**src/rtl/rpn_seq_pkg.sv**
```systemverilog
// Shared opcode and state encodings for the RPN token sequencer.
package rpn_seq_pkg;

  localparam int unsigned OPCODE_W = 3;

  localparam logic [OPCODE_W-1:0] OP_NOP  = 3'b000;
  localparam logic [OPCODE_W-1:0] OP_ADD  = 3'b100;
  localparam logic [OPCODE_W-1:0] OP_MUL  = 3'b101;
  localparam logic [OPCODE_W-1:0] OP_PUSH = 3'b110;
  localparam logic [OPCODE_W-1:0] OP_POP  = 3'b111;

  typedef enum logic [2:0] {
    ST_RUN     = 3'd0,
    ST_DRAIN   = 3'd1,
    ST_FINAL   = 3'd2,
    ST_CAPTURE = 3'd3,
    ST_FLUSH   = 3'd4,
    ST_HOLD    = 3'd5
  } state_t;

endpackage

```
**src/rtl/rpn_depth_ctr.sv**
```systemverilog
// Saturating ALU stack depth tracker with full and fewer-than-two flags.
module rpn_depth_ctr #(
  parameter int unsigned STACK_DEPTH = 8,
  parameter int unsigned DW          = $clog2(STACK_DEPTH + 1)
) (
  input  logic          clk,
  input  logic          rst_n,
  input  logic          inc,
  input  logic          dec,
  output logic [DW-1:0] depth,
  output logic          full_c,
  output logic          lt2_c
);

  assign full_c = (depth == DW'(STACK_DEPTH));
  assign lt2_c  = (depth < DW'(2));

  always_ff @(posedge clk or negedge rst_n) begin
    if (!rst_n) begin
      depth <= '0;
    end else if (inc && !dec && !full_c) begin
      depth <= depth + DW'(1);
    end else if (dec && !inc && (depth != '0)) begin
      depth <= depth - DW'(1);
    end
  end

endmodule

```
**src/rtl/rpn_token_sequencer.sv**
```systemverilog
// Converts an RPN token stream into ALU opcodes and returns the expression result.
// Optional error counter enabled by defining RPN_SEQ_ERRCNT_EN.
module rpn_token_sequencer
  import rpn_seq_pkg::*;
#(
  parameter int unsigned N           = 8,
  parameter int unsigned STACK_DEPTH = 8
) (
  input  logic                CLK,
  input  logic                RST_N,
  input  logic                tok_valid,
  output logic                tok_ready,
  input  logic                tok_is_op,
  input  logic                tok_op,
  input  logic [N-1:0]        tok_data,
  input  logic                tok_last,
  output logic [OPCODE_W-1:0] alu_opcode,
  output logic [N-1:0]        alu_data,
  input  logic [N-1:0]        alu_out,
  input  logic                alu_ovf,
  output logic                res_valid,
  input  logic                res_ready,
  output logic [N-1:0]        res_data,
  output logic                res_err,
  output logic                res_ovf,
  output logic [15:0]         err_count
);

  localparam int unsigned DW = $clog2(STACK_DEPTH + 1);

  state_t                state, state_nx;
  logic [OPCODE_W-1:0]   opcode_nx;
  logic [N-1:0]          data_nx;
  logic                  tok_ready_nx;
  logic                  res_valid_nx, res_err_nx, res_ovf_nx;
  logic [N-1:0]          res_data_nx;
  logic                  err_flag, err_flag_nx;
  logic                  arith_d;
  logic                  depth_inc, depth_dec;
  logic [DW-1:0]         depth;
  logic                  full_c, lt2_c;
  logic                  accept_c;
  logic                  tok_err_c;
  logic                  handshake_c;

  rpn_depth_ctr #(
    .STACK_DEPTH (STACK_DEPTH),
    .DW          (DW)
  ) u_depth (
    .clk    (CLK),
    .rst_n  (RST_N),
    .inc    (depth_inc),
    .dec    (depth_dec),
    .depth  (depth),
    .full_c (full_c),
    .lt2_c  (lt2_c)
  );

  assign accept_c    = tok_valid && tok_ready;
  assign handshake_c = res_valid && res_ready;

  // Next-state and next-output decode
  always_comb begin
    state_nx     = state;
    opcode_nx    = OP_NOP;
    data_nx      = '0;
    res_valid_nx = res_valid;
    res_data_nx  = res_data;
    res_err_nx   = res_err;
    res_ovf_nx   = res_ovf | (arith_d & alu_ovf);
    err_flag_nx  = err_flag;
    depth_inc    = 1'b0;
    depth_dec    = 1'b0;
    tok_err_c    = 1'b0;

    case (state)
      ST_RUN: begin
        if (accept_c) begin
          if (tok_is_op) begin
            if (lt2_c) begin
              tok_err_c = 1'b1;
            end else begin
              opcode_nx = tok_op ? OP_MUL : OP_ADD;
              depth_dec = 1'b1;
            end
          end else begin
            if (full_c) begin
              tok_err_c = 1'b1;
            end else begin
              opcode_nx = OP_PUSH;
              data_nx   = tok_data;
              depth_inc = 1'b1;
            end
          end
          if (tok_err_c) begin
            err_flag_nx = 1'b1;
            state_nx    = tok_last ? ST_FLUSH : ST_DRAIN;
          end else if (tok_last) begin
            state_nx = ST_FINAL;
          end
        end
      end

      ST_DRAIN: begin
        if (accept_c && tok_last) begin
          state_nx = ST_FLUSH;
        end
      end

      ST_FINAL: begin
        if (depth != DW'(1)) begin
          err_flag_nx = 1'b1;
          state_nx    = ST_FLUSH;
        end else begin
          opcode_nx = OP_POP;
          depth_dec = 1'b1;
          state_nx  = ST_CAPTURE;
        end
      end

      // ALU output is only valid once the POP has executed on the previous edge
      ST_CAPTURE: begin
        if (alu_opcode != OP_POP) begin
          res_data_nx  = alu_out;
          res_err_nx   = 1'b0;
          res_valid_nx = 1'b1;
          state_nx     = ST_HOLD;
        end
      end

      ST_FLUSH: begin
        if (depth != '0) begin
          opcode_nx = OP_POP;
          depth_dec = 1'b1;
        end else begin
          res_data_nx  = '0;
          res_err_nx   = 1'b1;
          res_valid_nx = 1'b1;
          state_nx     = ST_HOLD;
        end
      end

      ST_HOLD: begin
        if (handshake_c) begin
          res_valid_nx = 1'b0;
          res_data_nx  = '0;
          res_err_nx   = 1'b0;
          res_ovf_nx   = 1'b0;
          err_flag_nx  = 1'b0;
          state_nx     = ST_RUN;
        end
      end

      default: begin
        state_nx = ST_RUN;
      end
    endcase

    tok_ready_nx = (state_nx == ST_RUN) || (state_nx == ST_DRAIN);
  end

  // State and registered outputs
  always_ff @(posedge CLK or negedge RST_N) begin
    if (!RST_N) begin
      state      <= ST_RUN;
      alu_opcode <= OP_NOP;
      alu_data   <= '0;
      tok_ready  <= 1'b0;
      res_valid  <= 1'b0;
      res_data   <= '0;
      res_err    <= 1'b0;
      res_ovf    <= 1'b0;
      err_flag   <= 1'b0;
      arith_d    <= 1'b0;
    end else begin
      state      <= state_nx;
      alu_opcode <= opcode_nx;
      alu_data   <= data_nx;
      tok_ready  <= tok_ready_nx;
      res_valid  <= res_valid_nx;
      res_data   <= res_data_nx;
      res_err    <= res_err_nx;
      res_ovf    <= res_ovf_nx;
      err_flag   <= err_flag_nx;
      arith_d    <= (alu_opcode == OP_ADD) || (alu_opcode == OP_MUL);
    end
  end

`ifdef RPN_SEQ_ERRCNT_EN
  // Counts delivered error results, saturating
  always_ff @(posedge CLK or negedge RST_N) begin
    if (!RST_N) begin
      err_count <= '0;
    end else if (handshake_c && res_err && (err_count != 16'hFFFF)) begin
      err_count <= err_count + 16'd1;
    end
  end
`else
  assign err_count = 16'h0000;
`endif

endmodule

```
**config.mk**
```make
export PLATFORM = asap7
export DESIGN_NAME = rpn_token_sequencer
export DESIGN_NICKNAME = d
export VERILOG_FILES = /design/src/rtl/rpn_seq_pkg.sv /design/src/rtl/rpn_depth_ctr.sv /design/src/rtl/rpn_token_sequencer.sv
export SDC_FILE = /design/constraint.sdc
export NUM_CORES = 1
export LEC_CHECK = 0
export BUFFER_PORTS_ARGS = -buffer_cell BUFx2_ASAP7_75t_R
export CAP_MARGIN = 0
export CORE_ASPECT_RATIO = 1.4
export CORE_MARGIN = 1.5
export CORE_UTILIZATION = 38
export CORNER = BC
export CTS_CLUSTER_SIZE = 25
export DETAILED_ROUTE_END_ITERATION = 8
export PLACE_DENSITY_LB_ADDON = 0.3
export SLEW_MARGIN = 20
export SYNTH_ARGS = -nofsm -noshare
export SYNTH_HDL_FRONTEND = slang
export SYNTH_SLANG_ARGS = --single-unit
```
**constraint.sdc**
```tcl
# times in ps, capacitances in fF
create_clock -name CLK -period 516 [get_ports CLK]
set_input_delay 51.6 -clock CLK [delete_from_list [all_inputs] [get_ports CLK]]
set_output_delay 51.6 -clock CLK [all_outputs]
set_load 10 [all_outputs]
```
; ---- Word level (Yosys, flattened, before mapping)
; Cells that the tools add are included.
; W data, S select, Z words.
[totals]
ff_bits = 31
latchBits = 0
ramBits = 0
romBits = 0
inputBits = 24
output_inout_bits = 39
wordCells = 98
memories = 0
[op_classes]
add_sub_neg = 2
n_mul = 0
div_mod_pow = 0
order_cmp = 1
n_eq_ne = 14
n_shift = 0
n_mux = 51
bitwise = 2
n_reduce_logical = 18
[op_table]
columns = operator, count
row1 = $mux W8, 7
row2 = $mux W3, 15
row3 = $pmux W8 S3, 1
row4 = $mux W1, 21
row5 = $pmux W3 S6, 1
row6 = $eq A3 B3 Y1 const B, 4
row7 = $pmux W1 S3, 3
row8 = $pmux W3 S3, 1
row9 = $mux W4, 2
row10 = $logic_and A1 B1 Y1, 7
row11 = $eq A3 B1 Y1 const B, 2
row12 = $eq A3 B2 Y1 const B, 2
row13 = $logic_not A3 Y1, 2
row14 = $ne A2 B2 Y1 const B, 3
row15 = $add A4 B1 Y4 const B, 1
row16 = $eq A4 B4 Y1 const B, 1
row17 = $lt A4 B2 Y1 const B, 1
row18 = $ne A4 B1 Y1 const B, 1
row19 = $reduce_and A4 Y1, 1
row20 = $reduce_bool A4 Y1, 1
row21 = $sub A4 B1 Y4 const B, 1
row22 = $logic_not A1 Y1, 3
row23 = $ne A3 B3 Y1 const B, 1
row24 = $reduce_bool A3 Y1, 1
row25 = 4 further kinds, 5

; ---- Depth between registers and ports, before layout
; Gate-level depths: netlist of run 1.
[depth]
ltp_word = 10
depth_mapped = 7
ltp_nobuf = 5

; ---- Modules after synthesis
; Synthesis of run 1 repeated with hierarchy kept, for this count alone.
[unflattened]
hier_cells = 194
hier_area_um2 = 26.098
[by_module_without_submodules]
columns = mod, instances, cells_per_inst, area_per_inst_um2, seq_area_each_um2
row1 = rpn_token_sequencer, 1, 157, 21.506, 10.235
row2 = rpn_depth_ctr, 1, 37, 4.593, 1.516

; ---- Worst setup path after synthesis of run 1
; OpenSTA, ideal clock, no wires.
[synth_path]
path_kind = register to register
startpoint = register res_valid
endpoint = register res_err
setup_ps = 15.3
t_arrival_ps = 174.1
required_time_ps = 500.7
path_slack_ps = 326.6
stages_incl_launch_ff = 7
path_buffers = 2
path_cell_list = DFFASRHQNx1 -> INVx1 -> NAND2x1 -> AO222x2 -> BUFx6f -> BUFx12f -> AOI21x1
[synth_between]
elab_chain_cells = 3
[synth_lines]
columns = element, line
row1 = "start, declared", rpn_token_sequencer.sv:21  ; output logic res_valid,
row2 = "start signal, assigned", rpn_token_sequencer.sv:180  ; res_valid <= res_valid_nx;
row3 = $logic_and A1 B1 Y1, rpn_token_sequencer.sv:60  ; assign handshake_c = res_valid && res_ready;
row4 = $ne A2 B2 Y1 (no line), --
row5 = $reduce_and A4 Y1 (no line), --
row6 = "end signal, assigned", rpn_token_sequencer.sv:182  ; res_err <= res_err_nx;
row7 = "end, declared", rpn_token_sequencer.sv:24  ; output logic res_err,
; Every way passes these cells.
; A chain may end at the register's enable or synchronous reset.

; ---- Worst setup path after layout of run 1
[layout_path]
startpoint = register state[0]
endpoint = register res_data[2]
[layout_between]
elab_chain_cells = 3
[layout_lines]
columns = element, line
row1 = "start, declared", rpn_token_sequencer.sv:31  ; state_t state, state_nx;
row2 = "start signal, assigned", rpn_token_sequencer.sv:176  ; state <= state_nx;
row3 = $eq A3 B3 Y1 / $eq A3 B2 Y1 (equally long branches), rpn_token_sequencer.sv:76  ; case (state)
row4 = $ne A2 B2 Y1 (no line) / $reduce_bool A3 Y1 (equally long branches), --
row5 = $reduce_and A4 Y1 (no line), --
row6 = "end signal, assigned", rpn_token_sequencer.sv:181  ; res_data <= res_data_nx;
row7 = "end, declared", rpn_token_sequencer.sv:23  ; output logic [N-1:0] res_data,
; Several ways; a longest one is shown, not always the timed one.

==> results of run 1 <==
-- flip-flops by register name, indices dropped and copies added, names as in the netlist --
name / cells
alu_data: 8
alu_opcode: 3
res_data: 8
res_valid: 1
arith_d: 1
res_err: 1
tok_ready: 1
u_depth.depth: 4
res_ovf: 1
state: 3
-- final cells by class --
class | count | area, µm² | area share
inverters | 31 | 1.40 | 0.0439
multi-input cells | 92 | 10.5 | 0.329
well taps | 70 | 2.04 | 0.0641
clock inverters | 2 | 0.175 | 0.00549
clock buffers | 6 | 0.598 | 0.0188
flip-flops and latches | 31 | 11.8 | 0.369
tie cells | 47 | 2.06 | 0.0645
repair buffers | 46 | 3.35 | 0.105
-- metal layers --
layer  part of all wire  GRT usage  up-vias
M3                 0.46     0.0855       97
M1                    -          -      668
M6                    0          0        0
M2                 0.37     0.0915      909
M7                    0          0        -
M5                0.057     0.0200        0
M4                 0.11     0.0274       31
-- kinds of logic after synthesis --
| group | Yosys count |
|---|---|
| AND/OR/NAND/NOR | 52 |
| AO/OA/AOI/OAI | 36 |
| XOR/XNOR | 4 |
| other | 2 |
| flip-flops | 31 |
| buffers and inverters | 55 |
-- placed cells by master, fill, tap and decap left out, types with 2 or more instances in the layout --
| cell | n |
|---|---|
| AND2x2 | 15 |
| AND3x1 | 5 |
| AND4x1 | 4 |
| AND5x1 | 3 |
| AO21x1 | 2 |
| AO221x1 | 2 |
| AOI21x1 | 19 |
| BUFx2 | 51 |
| DFFASRHQNx1 | 31 |
| INVx1 | 30 |
| NAND2x1 | 6 |
| NAND3x1 | 2 |
| NOR2x1 | 3 |
| OA21x2 | 3 |
| OAI21x1 | 3 |
| OR3x1 | 6 |
| OR4x1 | 3 |
| TIEHIx1 | 31 |
| TIELOx1 | 16 |
| XNOR2x1 | 2 |
-- power breakdown --
group          internal [mW]  switching, mW  total [mW]
logic                  0.106          0.209       0.315
registers              0.137         0.0473       0.185
clock network         0.0288         0.0345      0.0633
-- how the worst max path moves through the flow --
stage                  end  slack (ps)  cells past startpoint
2_1_floorplan      res_err         327                      6
3_5_place_dp   res_data[2]         294                      5
6_report       res_data[2]         287                      5
5_1_grt        res_data[0]         280                      5
3_3_place_gp   res_data[7]         298                      5
4_1_cts        res_data[2]         289                      5
-- per-stage QoR --
stage,total power [mW],utilization,hold WS [ps],worst slack (ps)
global route,0.584,0.484,19.0,280
global placement,0.503,0.472,39.3,298
detailed placement,0.505,0.472,39.6,294
finish,0.563,0.484,22.1,287
floorplan,0.480,-,34.7,327
CTS,0.567,0.484,21.5,289
==> flow_summary.json, run 1 <==
{
  "cts_setup_buffers": 0,
  "synth_compound_area_frac": 0.169,
  "clk_root_buffer_cell": "BUFx2",
  "fmax_mhz": 4360,
  "synth-seq-cells": 31,
  "crit_path_start_kind": "flop",
  "yosysTopAreaCellShare": 0.452,
  "htreeDepth": 2,
  "synth_warnings": 1,
  "cp.buffers_inverters": 1,
  "cts_buffers": 5,
  "synthSimpleGateAreaFrac": 0.207,
  "synth_top_cell_by_area": "DFFASRHQNx1",
  "route.m3.wl_um": 218,
  "synth_area_per_cell_um2": 0.145,
  "ys_top_cells_by_area": "DFFASRHQNx1 (45%), AOI21x1 (8.5%), AND2x2 (5.0%), INVx1 (5.0%), BUFx2 (4.8%)",
  "r2r_setup_slack_ps": 287,
  "synth_common_cells": "DFFASRHQNx1 (31), INVx1 (30), AOI21x1 (19)",
  "syn_to_final_growth_pct": 22.5,
  "clock_latency_ps": 38,
  "routedLengthm2_um": 177,
  "die_x_um": 9.99,
  "cp.arrival_ps": 253,
  "synth_xor_area_frac": 0.0263,
  "fp.coreArea_um2": 65.8,
  "diodes": 0,
  "die_height_um": 12.8,
  "syn_area_um2": 26.0,
  "grt_max_degree": 32,
  "rr_startpoint": "state[0]",
  "min_period_ps": 229,
  "rows": 35,
  "status": "finished, final reports clean",
  "drc": 0,
  "m4RoutedLength_um": 50,
  "drv_slew": 0,
  "synthAdderAreaFrac": 0,
  "period_share": 0.445,
  "syn_inst": 180,
  "hold_start": "tok_data[7]",
  "place_area_um2": 31.1,
  "crit_chain": "INVx1, AND3x1, AO222x2, AOI21x1, AOI21x1",
  "gr-total-overflow": 0,
  "drtPass1Iterations": 3,
  "yosysMostFrequentCell": "DFFASRHQNx1",
  "ctsHoldBuffers": 0,
  "cellPowerDensity_nw_per_um2": 17700,
  "grt_pass1_vias": 1647,
  "drive_above_1_share": 0.318,
  "yosysUniqueCellTypes": 39,
  "gp_congestion": 0.513,
  "io_pins": 63,
  "avgViaCountPerCell": 5.25,
  "cts_resized": 0,
  "crit_fanout": 18,
  "cp_top_family": "compound AO/OA/AOI/OAI gates",
  "cpPeakStageDelay_ps": 68,
  "grtUsageTotal": 0.0455,
  "cp_common_cell": "AOI21x1",
  "leakage_nw": 14.1,
  "stdcell_area_um2": 31.9,
  "fill_cells": 355,
  "cts_num_sinks": 31,
  "place_inst": 317,
  "hold_viol_final": 0,
  "tritoncts": "done",
  "fin_setup_tns_ps": 0,
  "fin_skew_ps": 3.01,
  "finalNetCount": 278,
  "synth_seq_area_share": 0.452,
  "instances_no_fill": 325,
  "maxCapViolations": 0,
  "worstRegToRegCells": 5,
  "hold_path_depth": 2,
  "wl_per_cell_um": 1.46,
  "finalSetupViolCount": 0,
  "wl_um": 473,
  "cp_slowest_cell": "DFFASRHQNx1",
  "worst_slew_pin_slew_ps": 101,
  "r2r-end": "res_data[2]",
  "initial_utilization": 0.395,
  "grt_pass1_wl_um": 750,
  "setup.worst_path.class": "reg2reg",
  "peakVddDrop_mv": 3.06,
  "ant_nets": 0,
  "vias": 1705,
  "crit_start": "state[0]",
  "dieArea_um2": 128,
  "drt-initial-drc-count": 39,
  "hpwlAfterDp_um": 379,
  "synth_comb_area_leader": "simple AND/OR/NAND/NOR gates",
  "endpoint_kind": "flop",
  "async_reset_ff_frac": 1.00,
  "ys_dominant_reg_cell": "DFFASRHQNx1",
  "required_ps": 540,
  "max_slew_margin": 0.686,
  "port-buffer-count": 46,
  "rsz0062_at_grt": "false",
  "clk_pin_slew_worst_paths_ps": 25,
  "hp-class": "in2reg",
  "whs_endpoint": "alu_data[7]",
  "ctsLongestPathBuffers": 2
}
Note: power is estimated with default switching activity, not from simulation.
==> run 2, diff against run 1 <==
==> constraint.sdc (replaced) <==
# times in ps, capacitances in fF
create_clock -name CLK -period 200 [get_ports CLK]
set_input_delay 20 -clock CLK [delete_from_list [all_inputs] [get_ports CLK]]
set_output_delay 20 -clock CLK [all_outputs]
set_load 10 [all_outputs]
==> run 2 against run 1 <==
Net effect:
- wire length is 9.7% higher
- fmax is 17% higher
- utilization is 4.3 points higher
- sequential share of layout area is 3.0 points lower
- via count is 9.7% higher
- global-route usage is 0.57 points higher
- die area stayed put
- setup slack worse by 280 ps
- sequential power is 140% higher
- hold slack worse by 21 ps
- largest power group unchanged
==> flow_summary.json, run 2 (synthesis results as in run 1) <==
{
  "status": "finished, final reports clean",
  "tritoncts": "done",
  "cp_slowest_cell": "DFFASRHQNx1",
  "io_pins": 63,
  "period_share": 0.977,
  "grt_pass1_vias": 1812,
  "die_height_um": 12.8,
  "m4RoutedLength_um": 50,
  "endpoint_kind": "flop",
  "fin_skew_ps": 3.33,
  "ant_nets": 0,
  "finalNetCount": 312,
  "final_core_util": 0.526,
  "syn_to_final_growth_pct": 33.2,
  "diodes": 0,
  "pre_cts_ws_ps": 6.09,
  "reg_top3": "alu_data: 8 flops, res_data: 8 flops, u_depth.depth: 4 flops",
  "cts_buffers": 5,
  "worstRegToRegCells": 5,
  "clk_root_buffer_cell": "BUFx2",
  "p_total_mw": 1.55,
  "crit_path_start_kind": "flop",
  "rows": 35,
  "drc": 0,
  "crit_chain": "BUFx3, AND3x1, OAI21x1, AO22x1, XOR2x2",
  "fp.coreArea_um2": 65.8,
  "fmax_mhz": 5120,
  "cp.arrival_ps": 221,
  "worst_slew_pin_slew_ps": 102,
  "cellPowerDensity_nw_per_um2": 44600,
  "drv_slew": 0,
  "dieArea_um2": 128,
  "avgViaCountPerCell": 5.21,
  "htreeDepth": 2,
  "port-buffer-count": 46,
  "final_common_cell": "BUFx2",
  "final_cell_mix": "BUFx2 (70), DFFASRHQNx1 (31), TIEHIx1 (31), INVx1 (30), AOI21x1 (19)",
  "finalSetupViolCount": 0,
  "initial_utilization": 0.395,
  "cts_num_sinks": 31,
  "peakVddDrop_mv": 7.17,
  "hold_viol_final": 0,
  "max_slew_margin": 0.682,
  "crit_end": "u_depth.depth[2]",
  "crit_start": "state[0]",
  "crit_fanout": 6,
  "route.m3.wl_um": 254,
  "hpwlAfterDp_um": 418,
  "rr_startpoint": "state[0]",
  "ctsLongestPathBuffers": 2,
  "leakage_nw": 16.5,
  "stdcell_area_um2": 34.7,
  "worst_slack_ps": 4.55,
  "r2r-end": "u_depth.depth[2]",
  "vias": 1870,
  "min_period_ps": 195,
  "wl_um": 519,
  "drt-initial-drc-count": 62,
  "die_x_um": 9.99,
  "wl_per_cell_um": 1.45,
  "instances_no_fill": 359,
  "grt_pass1_wl_um": 850,
  "hold_slack_ps": 1.32,
  "grt_max_degree": 32,
  "r2r_setup_slack_ps": 5,
  "place_area_um2": 32.3,
  "grtUsageTotal": 0.0512,
  "top_layer_used": "M5",
  "cpPeakStageDelay_ps": 63,
  "clk_pin_slew_worst_paths_ps": 25,
  "setup.worst_path.class": "reg2reg",
  "gr-total-overflow": 0,
  "maxCapViolations": 0,
  "place_inst": 330,
  "hp-class": "in2reg",
  "required_ps": 225,
  "hold_start": "tok_op",
  "clock_latency_ps": 38,
  "routedLengthm2_um": 186,
  "rsz0062_at_grt": "false",
  "fin_setup_tns_ps": 0,
  "drtPass1Iterations": 3,
  "gp_congestion": 0.518,
  "drive_above_1_share": 0.401
}
[run 2: cell types whose count changed in the layout (fill, tap and decap cells not counted), sizes merged]
cell,delta
BUF,+34
[run 2: worst min-delay path by stage]
stage	endpoint	slack, ps	depth (start not counted)
floorplan	alu_data[0]	3	0
global placement	alu_data[0]	34	2
detailed placement	alu_data[3]	34	2
CTS	alu_opcode[0]	0.3	4
global route	alu_data[0]	0.02	3
finish	alu_opcode[0]	1	4
[run 2: critical path: cells and delay by family (launching register included)]
kind / cells / cell delay, ps
flip-flops: 1 / 63
AO/OA/AOI/OAI: 2 / 51
XOR/XNOR: 1 / 25
buffers and inverters: 1 / 24
AND/OR/NAND/NOR: 1 / 19
[run 2: metal layers]
| metal | GRT usage | vias up |
|---|---|---|
| M7 | 0 | - |
| M6 | 0 | 0 |
| M3 | 0.103 | 106 |
| M1 | - | 736 |
| M4 | 0.0245 | 34 |
| M2 | 0.102 | 994 |
| M5 | 0.0200 | 0 |
[run 2: report_power, final]
part	internal, mW	switching (mW)
clock	0.0745	0.0912
combinational	0.342	0.589
sequential	0.355	0.0946
total	0.771	0.775
[run 2: layout make-up]
class	instances	area, µm²
clock buffers	6	0.598
clock inverters	2	0.175
fillers	361	31.2
inverters	31	1.40
multi-input cells	92	10.5
flip-flops and latches	31	11.8
well taps	70	2.04
tie cells	47	2.06
repair buffers	80	6.14
[run 2: repair_timing]
item,in CTS,in global routing
setup buffers,0,2
hold buffers,18,1
setup endpoints to repair,0,6
resized for setup,0,2
endpoints found under the hold margin,48,1
==> run 3, diff against run 2 <==
--- a/config.mk
+++ b/config.mk
@@ -9,7 +9,7 @@
 export CAP_MARGIN = 0
 export CORE_ASPECT_RATIO = 1.4
 export CORE_MARGIN = 1.5
-export CORE_UTILIZATION = 38
+export CORE_UTILIZATION = 45
 export CORNER = BC
 export CTS_CLUSTER_SIZE = 25
 export DETAILED_ROUTE_END_ITERATION = 8
==> constraint.sdc (replaced) <==
# times in ps, capacitances in fF
create_clock -name CLK -period 200 [get_ports CLK]
set_input_delay 20 -clock CLK [delete_from_list [all_inputs] [get_ports CLK]]
set_output_delay 20 -clock CLK [all_outputs]
set_load 0.5 [all_outputs]
==> run 3 against run 2 <==
Net effect:
- via count down 0.80%
- critical endpoint unchanged
- hold slack improved by 2.8 ps
- utilization is 9.7 points higher
- largest cell class unchanged
- cell count fell by 3.1%
- fmax rose by 0.34%
- sequential share of layout area grew 0.35 points
- register-to-register slack about the same
- global-route usage is 0.66 points higher
- sequential power about the same
- count of clock-buffer cells in the layout rose by 1
==> flow_summary.json, run 3 (synthesis results as in run 1) <==
{
  "peakVddDrop_mv": 7.88,
  "hold_viol_final": 0,
  "avgViaCountPerCell": 5.33,
  "min_period_ps": 195,
  "setup.worst_path.class": "reg2reg",
  "wl_um": 515,
  "wl_per_cell_um": 1.48,
  "status": "finished, final reports clean",
  "drc": 0,
  "rr_startpoint": "state[2]",
  "routedLengthm2_um": 164,
  "worstRegToRegCells": 5,
  "cts_num_sinks": 31,
  "r2r-end": "u_depth.depth[2]",
  "drv_slew": 0,
  "grt_max_degree": 32,
  "crit_path_start_kind": "flop",
  "clk_root_buffer_cell": "BUFx2",
  "p_int_uw": 779,
  "fmax_mhz": 5130,
  "whs_endpoint": "alu_opcode[0]",
  "clock_latency_ps": 37,
  "p_sw_uw": 513,
  "die_x_um": 9.43,
  "crit_fanout": 7,
  "port-buffer-count": 46,
  "ant_nets": 0,
  "fin_skew_ps": 2.87,
  "hold_slack_ps": 4.16,
  "ctsLongestPathBuffers": 2,
  "instances_no_fill": 348,
  "cts_buffers": 5,
  "cp_top_family": "flip-flops",
  "syn_to_final_growth_pct": 31.9,
  "cellPowerDensity_nw_per_um2": 37700,
  "vias": 1855,
  "final_cell_mix": "BUFx2 (69), DFFASRHQNx1 (31), TIEHIx1 (31), INVx1 (30), AOI21x1 (19)",
  "power_frac_seq": 0.348,
  "fin_setup_tns_ps": 0,
  "rows": 32,
  "hold_path_depth": 4,
  "required_ps": 224,
  "grtUsageTotal": 0.0578,
  "maxCapViolations": 0,
  "worst_slew_pin_slew_ps": 100,
  "cp.arrival_ps": 218,
  "cpPeakStageDelay_ps": 62,
  "switching_share": 0.397,
  "grt_pass1_wl_um": 845,
  "final_common_cell": "BUFx2",
  "cp_slowest_cell": "DFFASRHQNx1",
  "gp_congestion": 0.527,
  "gr-total-overflow": 0,
  "tritoncts": "done",
  "grt_pass1_vias": 1801,
  "diodes": 0,
  "drtPass1Iterations": 3,
  "finalSetupViolCount": 0,
  "cts_setup_buffers": 0,
  "htreeDepth": 2,
  "crit_chain": "INVx4, AND3x1, OAI21x1, AO22x1, XOR2x2",
  "clk_pin_slew_worst_paths_ps": 21,
  "leakage_nw": 16.5,
  "cp.buffers_inverters": 1,
  "rsz0062_at_grt": "false",
  "drt-initial-drc-count": 21,
  "endpoint_kind": "flop",
  "period_share": 0.974,
  "hold_start": "tok_op",
  "finalNetCount": 308,
  "dieArea_um2": 113,
  "initial_utilization": 0.472,
  "drive_above_1_share": 0.394,
  "io_pins": 63,
  "hp-class": "in2reg",
  "m4RoutedLength_um": 36,
  "r2r_setup_slack_ps": 5,
  "pwr-share-clk": 0.129,
  "hpwlAfterDp_um": 407,
  "place_inst": 323,
  "max_slew_margin": 0.687,
  "die_height_um": 12.0,
  "fp.coreArea_um2": 55.1,
  "reg_top3": "alu_data: 8 flops, res_data: 8 flops, u_depth.depth: 4 flops",
  "route.m3.wl_um": 277,
  "p_comb_frac": 0.523
}
-- run 3: area by class of cell --
class	instances	area (µm²)
Clock buffer	7	0.773
Multi-Input combinational cell	92	10.5
Tap cell	64	1.87
Timing Repair Buffer	76	5.95
Inverter	31	1.40
Fill cell	343	20.7
Sequential cell	31	11.8
Tie cell	47	2.06
-- run 3: repair_timing --
action / in CTS / in global routing
setup endpoints to repair: 0 / 10
endpoints found under the hold margin: 33 / 0
gates resized for setup: 0 / 4
hold buffers: 18 / 0
-- run 3: per-layer routing --
| layer | track usage | vias to the layer above | share of wire |
|---|---|---|---|
| M7 | 0 | - | 0 |
| M4 | 0.0188 | 39 | 0.070 |
| M3 | 0.124 | 103 | 0.54 |
| M2 | 0.106 | 988 | 0.32 |
| M1 | - | 725 | - |
| M5 | 0.0306 | 0 | 0.070 |
| M6 | 0 | 0 | 0 |
-- run 3: worst max path at each step --
stage | from | endpoint | slack [ps] | cells past startpoint
after floorplan | state[2] | u_depth.depth[2] | 12 | 7
after global placement | state[2] | u_depth.depth[1] | 9 | 6
after detailed placement | state[2] | u_depth.depth[1] | 7 | 6
after CTS | state[2] | u_depth.depth[1] | 3 | 6
after global routing | state[0] | u_depth.depth[2] | 0.6 | 5
final | state[2] | u_depth.depth[2] | 5 | 5
-- run 3: per-stage QoR --
stage | instance area (µm²) | power [mW] | setup WS (ps) | util
detailed placement | 32.0 | 1.11 | 7.18 | 0.582
CTS | 34.1 | 1.28 | 3.34 | 0.619
global placement | 32.0 | 1.11 | 8.84 | 0.582
finish | 34.3 | 1.29 | 5.21 | 0.623
global route | 34.3 | 1.35 | 0.558 | 0.623
floorplan | 28.0 | 0.989 | 11.8 | -
-- run 3: power by group through the flow --
stage	clock (mW)	combinational, mW	sequential [mW]
5_1_grt	0.174	0.714	0.458
4_1_cts	0.168	0.665	0.451
6_report	0.166	0.676	0.450
3_3_place_gp	0	0.650	0.455
2_1_floorplan	0	0.563	0.426
3_5_place_dp	0	0.655	0.458
-- run 3: worst min-delay path: cells and delay by family --
kind                   cells  cell delay, ps
AND/OR/NAND/NOR            3              24
buffers and inverters      1              11
